File: src/rtl/truth_table_sweeper.sv
// Sweeps every input combination of a combinational gate, captures its
// output into an MSB-first truth table and compares it with a latched expected code.
module truth_table_sweeper #(
  parameter int N_IN   = 4,
  parameter int SETTLE = 2,
  localparam int TT_W  = 1 << N_IN
) (
  input  logic            clk,
  input  logic            rst,
  input  logic            start,
  input  logic [TT_W-1:0] expected,
  output logic [N_IN-1:0] dut_in,
  input  logic            dut_out,
  output logic            busy,
  output logic            done,
  output logic [TT_W-1:0] truth_table,
  output logic            match,
  output logic [N_IN:0]   mismatch_count,
  output logic [1:0]      dbg_state
);

  // Handshake: start is a request sampled only in IDLE (ignored while busy,
  // including the DONE cycle); done is a one-cycle completion pulse and the
  // result outputs stay valid from done until the next accepted start.
  typedef enum logic [1:0] {
    IDLE = 2'd0,
    RUN  = 2'd1,
    DONE = 2'd2
  } state_t;

  localparam logic [7:0]      SETTLE_C = 8'(SETTLE);
  localparam logic [N_IN-1:0] LAST_IDX = '1;

  state_t            state, state_next;
  logic [N_IN-1:0]   idx;
  logic [7:0]        wait_cnt;
  logic [TT_W-1:0]   exp_lat;
  logic              sample;
  logic [N_IN-1:0]   bit_pos;
  logic              miss;
  logic [N_IN:0]     count_next;

  // MSB-first code: vector k lands in bit TT_W-1-k, which is simply ~k.
  assign bit_pos    = ~idx;
  assign sample     = (state == RUN) && (wait_cnt == SETTLE_C);
  assign miss       = dut_out ^ exp_lat[bit_pos];
  assign count_next = mismatch_count + {{N_IN{1'b0}}, miss};

  assign busy      = (state != IDLE);
  assign done      = (state == DONE);
  assign dut_in    = (state == RUN) ? idx : '0;
  assign dbg_state = state;

  always_ff @(posedge clk) begin
    if (rst) state <= IDLE;
    else     state <= state_next;
  end

  always_comb begin
    state_next = state;
    case (state)
      IDLE:    if (start) state_next = RUN;
      RUN:     if (sample && (idx == LAST_IDX)) state_next = DONE;
      DONE:    state_next = IDLE;
      default: state_next = IDLE;
    endcase
  end

  always_ff @(posedge clk) begin
    if (rst) begin
      idx            <= '0;
      wait_cnt       <= '0;
      exp_lat        <= '0;
      truth_table    <= '0;
      mismatch_count <= '0;
      match          <= 1'b0;
    end else begin
      case (state)
        IDLE: begin
          if (start) begin
            exp_lat        <= expected;
            truth_table    <= '0;
            mismatch_count <= '0;
            match          <= 1'b0;
            idx            <= '0;
            wait_cnt       <= '0;
          end
        end
        RUN: begin
          if (sample) begin
            truth_table[bit_pos] <= dut_out;
            mismatch_count       <= count_next;
            wait_cnt             <= '0;
            // match must already be valid in the DONE cycle, so it is
            // resolved from the count that includes this final sample.
            if (idx == LAST_IDX) match <= (count_next == '0);
            else                 idx   <= idx + 1'b1;
          end else begin
            wait_cnt <= wait_cnt + 8'd1;
          end
        end
        default: idx <= '0;
      endcase
    end
  end

endmodule
File: config.mk
export PLATFORM = asap7
export DESIGN_NAME = truth_table_sweeper
export DESIGN_NICKNAME = d
export VERILOG_FILES = /design/src/rtl/truth_table_sweeper.sv
export SDC_FILE = /design/constraint.sdc
export NUM_CORES = 1
export LEC_CHECK = 0
export ABC_AREA = 1
export BUFFER_PORTS_ARGS = -buffer_cell BUFx2_ASAP7_75t_R
export CAP_MARGIN = 30
export CELL_PAD_IN_SITES_DETAIL_PLACEMENT = 2
export CELL_PAD_IN_SITES_GLOBAL_PLACEMENT = 2
export CORE_MARGIN = 2
export CORE_UTILIZATION = 38
export CORNER = TC
export CTS_BUF_LIST = BUFx8_ASAP7_75t_R
export CTS_CLUSTER_DIAMETER = 50
export DETAILED_ROUTE_END_ITERATION = 12
export PLACE_DENSITY_LB_ADDON = 0.3
export SLEW_MARGIN = 10
export SYNTH_ARGS = -nofsm -noshare
export SYNTH_HDL_FRONTEND = slang
export SYNTH_SLANG_ARGS = --single-unit
File: constraint.sdc
# times in ps, capacitances in fF
create_clock -name clk -period 390 [get_ports clk]
set_input_delay 0 -clock clk [delete_from_list [all_inputs] [get_ports clk]]
set_output_delay 0 -clock clk [all_outputs]
set_load 1 [all_outputs]
==> results_dict.tcl, run 1 <==
set metrics [dict create \
    outcome "finished clean" \
    drtIter0Drc 33 \
    crit_top_cell "OAI21x1" \
    whs_ps 3.50 \
    dr_wl_m3_um 558 \
    r2r_start "idx[0]" \
    htreeDepth 2 \
    crit_path_end_kind "flop" \
    min-delay-start "rst" \
    placeableCoreArea_um2 120 \
    detail_route.wl_per_cell_um 1.98 \
    relSlewSlack_pct 66.8 \
    synth_area_leaders "DFFHQNx1 32%, AOI21x1 9.9%, OA21x2 9.5%" \
    max_cap_viol_count 0 \
    post-route-period-util_pct 90.1 \
    ys_seq_elements 52 \
    start_util_pct 39.4 \
    cts_root_buf "BUFx8" \
    die_w_um 15.1 \
    startpoint "idx[0]" \
    setup_violations 0 \
    synth_seq_area_share_pct 32.2 \
    wl_um 1100 \
    cts_resized 0 \
    cts.clk_slew.worst_paths_ps 20 \
    yosys.area.top_type_share_pct 32.2 \
    diodes 0 \
    yosys-top-cells-count "65 x INVx1, 52 x DFFHQNx1, 44 x OA21x2" \
    synth_cell_type_count 33 \
    ys_async_sr_fraction_pct 0 \
    start_kind "flop" \
    grt_pass1_wl_um 1800 \
    cts_tree "done" \
    worst_pin_slew_ps 106 \
    drtPass1Iterations 4 \
    syn_avg_cell_area_um2 0.119 \
    grt_max_degree 40 \
    syn_nets 417 \
    layout-drive-gt1-share_pct 39.4 \
    fin_nets 496 \
    hold_class "in2reg" \
    cp.required_ps 430 \
    synthFlopType "DFFHQNx1" \
    fin_setup_tns_ps 0 \
    skew_ps 2.57 \
    crit_path_max_fanout 11 \
    crit_arrival_ps 391 \
    fin_crit_ps 352 \
    area_delta_synth_final_pct 18.1 \
    vias_per_cell 6.20 \
    io_pins 50 \
    crit_chain "BUFx3, NOR2x2, INVx1, AOI21x1, OAI21x1, NAND2x2, OAI21x1, NAND3x2, NOR3x2, XOR2x2, AO21x1, AND2x2" \
    ant_nets 0 \
    fillers 850 \
    drc 0 \
    vias 3452 \
    final-seq-area_um2 15.2 \
    gp_congestion 0.526 \
    yosysWarnings 1 \
    drv_slew 0 \
    yosysMostFrequentCell "INVx1" \
    die_y_um 15.1 \
    crit_path_max_incr_delay_ps 62 \
    clock_sinks 52 \
    port-buffer-count 49 \
    track_usage_pct 6.03 \
    slowest_stage "DFFHQNx1" \
    fmax_ghz 2.84 \
    die_area_um2 229 \
    grt_pass1_vias 3617 \
    wl_m4_um 68 \
    wirelength_m2_um 442 \
    dpl_worst_slack_ps 33.8 \
    numCtsBuffers 5 \
    syn_area_um2 47.1 \
    cts_max_path_buffers 2 \
    rsz0062_at_grt "no" \
    powerDensity_nw_per_um2 6240 \
    clkLatencyLatePin_ps 50 \
    multi_input_area_um2 27.0 \
    postCtsHoldBufs 33 \
    synth_area_leader_cell "DFFHQNx1" \
    setup_ws_ps 38.4 \
    netlist_instances 397 \
    hold_viol_final 0 \
    dp_hpwl_um 820 \
    vdd_ir_drop_max_v 0.00250 \
    rows 40 \
    crit_type "reg2reg" \
    grt_overflow_total 0 \
    cts_setup_buffers 0 \
    power.leakage_nw 50.9 \
]
-- report_power, final --
part	switching (mW)	internal (mW)	leakage [nW]
sequential	0.00512	0.165	11.5
combinational	0.0405	0.0298	37.9
clock	0.0528	0.0538	1.53
-- cell usage in the layout, fill, tap and decap left out, drive strengths merged --
cell / count
NOR3: 3
OAI21: 17
OR2: 1
NAND3: 3
OR3: 2
AO32: 3
OA211: 6
XOR2: 4
INV: 73
AND3: 28
OA21: 44
NOR2: 39
DFFHQN: 52
AND4: 2
NAND2: 22
AO21: 26
AOI21: 40
AND5: 1
OR4: 1
AND2: 13
BUF: 97
-- critical path, delay by kind of cell, from the launching register on --
kind            cells  cell delay (ps)
flops               1               62
xor+xnor            1               40
buf+inv             2               56
simple gates        5              111
compound gates      4               69
-- routing by layer --
metal / track usage [%] / up-vias / share of wire, %
M3: 12.7 / 92 / 51
M5: 1.47 / 2 / 2.8
M1: - / 1445 / -
M6: 0 / 2 / 0.091
M4: 2.37 / 31 / 6.2
M2: 12.4 / 1880 / 40
M7: 0.252 / - / 0.18
-- registers in the layout (all words and copies together) (netlist names) --
signal / cells
exp_lat: 16
truth_table: 16
wait_cnt: 8
mismatch_count: 5
idx: 4
dbg_state: 2
match: 1
-- path summary, 6_finish.rpt --
check / to / slack, ps / cells past startpoint
worst max-delay path: mismatch_count[3] / 38 / 12
worst min-delay path: mismatch_count[4] / 4 / 3
worst max register to register: mismatch_count[3] / 38 / 12
worst min register to register: match / 67 / 2
-- logic make-up (layout without fill, tap and decap cells) --
logic type / Yosys count / count (layout) / synth area share (%)
AND/OR/NAND/NOR: 115 / 115 / 25.1
buffers and inverters: 90 / 170 / 10.5
XOR/XNOR: 4 / 4 / 1.42
flip-flops: 52 / 52 / 32.2
AO/OA/AOI/OAI: 136 / 136 / 30.7
-- stage by stage --
step | area [um2] | utilization [%] | power [mW] | instances
6_report | 55.6 | 46.5 | 0.347 | 557
2_1_floorplan | 47.1 | - | 0.230 | 397
3_3_place_gp | 52.0 | 43.5 | 0.240 | 516
3_5_place_dp | 52.0 | 43.5 | 0.241 | 516
4_1_cts | 55.6 | 46.5 | 0.349 | 557
5_1_grt | 55.6 | 46.5 | 0.357 | 557
-- area by class of cell --
| class | count | area share (%) |
|---|---|---|
| Multi-Input combinational cell | 255 | 48.5 |
| Sequential cell | 52 | 27.3 |
| Timing Repair Buffer | 91 | 12.2 |
| Inverter | 71 | 5.77 |
| Tap cell | 80 | 4.20 |
| Clock buffer | 6 | 1.89 |
| Clock inverter | 2 | 0.210 |
(Power assumes the default switching activity.)
==> run 2: changes to the inputs <==
Settings changed: CORE_UTILIZATION 38 to 34.
Clock period 390 ps to 283 ps, I/O delays scaled along.
==> results_dict.tcl, run 2 (synthesis gave the netlist of run 1 again) <==
set metrics [dict create \
    outcome "finished, violations left" \
    violations "negative setup slack" \
    wl_um 1190 \
    vias_per_cell 6.01 \
    die_y_um 15.8 \
    setup_ws_ps -54.9 \
    cp.required_ps 324 \
    crit_chain "INVx2, NOR2x1, OAI21x1, AOI21x1, NOR2x1, NAND3x2, NAND3x2, NOR3x2, XOR2x2, AO21x1, AND2x2" \
    r2r_slack_ps -55 \
    drtIter0Drc 35 \
    crit_path_end_kind "flop" \
    hold_class "in2reg" \
    port-buffer-count 49 \
    cp.buffers_inverters 1 \
    fin_setup_tns_ps -246 \
    cts.clk_slew.worst_paths_ps 20 \
    drtPass1Iterations 3 \
    slowest_stage "DFFHQNx1" \
    largestRegisters "exp_lat x16, truth_table x16, wait_cnt x8" \
    start_kind "flop" \
    final_cell_mix "83 x BUFx2, 63 x INVx1, 52 x DFFHQNx1" \
    vias 3663 \
    die_area_um2 249 \
    grt_pass1_wl_um 1940 \
    layout.cells.non_filler 609 \
    numCtsBuffers 5 \
    worst_pin_slew_ps 115 \
    powerDensity_nw_per_um2 8160 \
    diodes 0 \
    grt_max_degree 26 \
    layout_commonest_cell "BUFx2" \
    r2r_cells 11 \
    gp_congestion 0.544 \
    crit_arrival_ps 379 \
    power.leakage_nw 59.9 \
    cp_top_family "simple AND/OR/NAND/NOR gates" \
    drv_slew 0 \
    hold_viol_final 0 \
    ant_nets 0 \
    cts_root_buf "BUFx8" \
    placed_cells 566 \
    dp_hpwl_um 896 \
    grt_overflow_total 0 \
    fin_nets 544 \
    fillers 957 \
    start_util_pct 35.6 \
    rows 42 \
    relSlewSlack_pct 64.1 \
    cp.depth 11 \
    clock_sinks 52 \
    layout-drive-gt1-share_pct 45.9 \
    drc 0 \
    crit_type "reg2reg" \
    rsz0062_at_grt "yes" \
    skew_ps 3.78 \
    max_cap_viol_count 0 \
    placeableCoreArea_um2 132 \
    endpoint "mismatch_count[3]" \
    grt_pass1_vias 3837 \
    track_usage_pct 6.08 \
    startpoint "idx[0]" \
    crit_path_max_incr_delay_ps 68 \
    cts_tree "done" \
    fin_crit_ps 338 \
    r2r_start "idx[0]" \
    fmax_ghz 2.96 \
    cts_max_path_buffers 2 \
    htreeDepth 2 \
    crit_path_max_fanout 10 \
    vdd_ir_drop_max_v 0.00319 \
    post-route-period-util_pct 119 \
    area_delta_synth_final_pct 28.4 \
    r2r-end "mismatch_count[3]" \
    clkLatencyLatePin_ps 52 \
    detail_route.wl_per_cell_um 1.96 \
    setup_violations 7 \
    io_pins 50 \
    die_w_um 15.8 \
]
[run 2: worst min path at each step]
stage | start | end | slack, ps | cells past startpoint
floorplan | expected[2] | exp_lat[2] | 11 | 1
global placement | expected[8] | exp_lat[8] | 27 | 2
detailed placement | expected[13] | exp_lat[13] | 28 | 2
CTS | expected[4] | exp_lat[4] | 3 | 4
global route | expected[8] | exp_lat[8] | 3 | 4
finish | expected[8] | exp_lat[8] | 4 | 4
[run 2: routing by layer]
metal  vias up  track usage, %  wire [um]
M2        1984            12.0        458
M6           0               0          0
M7           -               0          0
M5           0            1.51         34
M3         109            13.4        623
M4          29            2.40         75
M1        1541               -          -
[run 2: layout make-up]
type	instances	area [um2]	area share, %
Multi-Input combinational cell	255	27.2	45.0
Tap cell	84	2.45	4.05
Sequential cell	52	15.2	25.1
Timing Repair Buffer	139	11.2	18.6
Clock buffer	5	0.875	1.45
Inverter	71	3.27	5.40
Clock inverter	3	0.233	0.386
[run 2: worst min-delay path, delay by kind of cell]
family	cells	cell delay, ps
buffers and inverters	3	49
AOI/OAI and AO/OA	1	22
[run 2: what timing repair did]
| action | in CTS | in global routing |
|---|---|---|
| endpoints found under the setup margin | 6 | 15 |
| cloned | 1 | 0 |
| setup buffers | 1 | 0 |
| hold buffers | 33 | 0 |
| pin swaps | 2 | 0 |
| gates resized for setup | 2 | 2 |
| hold endpoints to repair | 20 | 0 |
[run 2: stage by stage]
stage          area (um2)  hold WS (ps)  util [%]  worst slack (ps)  power, mW
3_3_place_gp         56.7          27.3      42.9             -57.3      0.347
2_1_floorplan        47.4          10.8         -             -45.0      0.318
5_1_grt              60.4          3.29      45.7             -71.9      0.508
3_5_place_dp         56.7          27.6      42.9             -63.6      0.348
6_report             60.4          4.17      45.7             -54.9      0.493
4_1_cts              60.4          3.01      45.7             -58.9      0.495
[run 2: report_power, final]
| part | leakage (nW) | switching, mW | internal [mW] |
|---|---|---|---|
| logic | 46.9 | 0.0601 | 0.0542 |
| registers | 11.5 | 0.00667 | 0.227 |
| clock network | 1.45 | 0.0799 | 0.0653 |
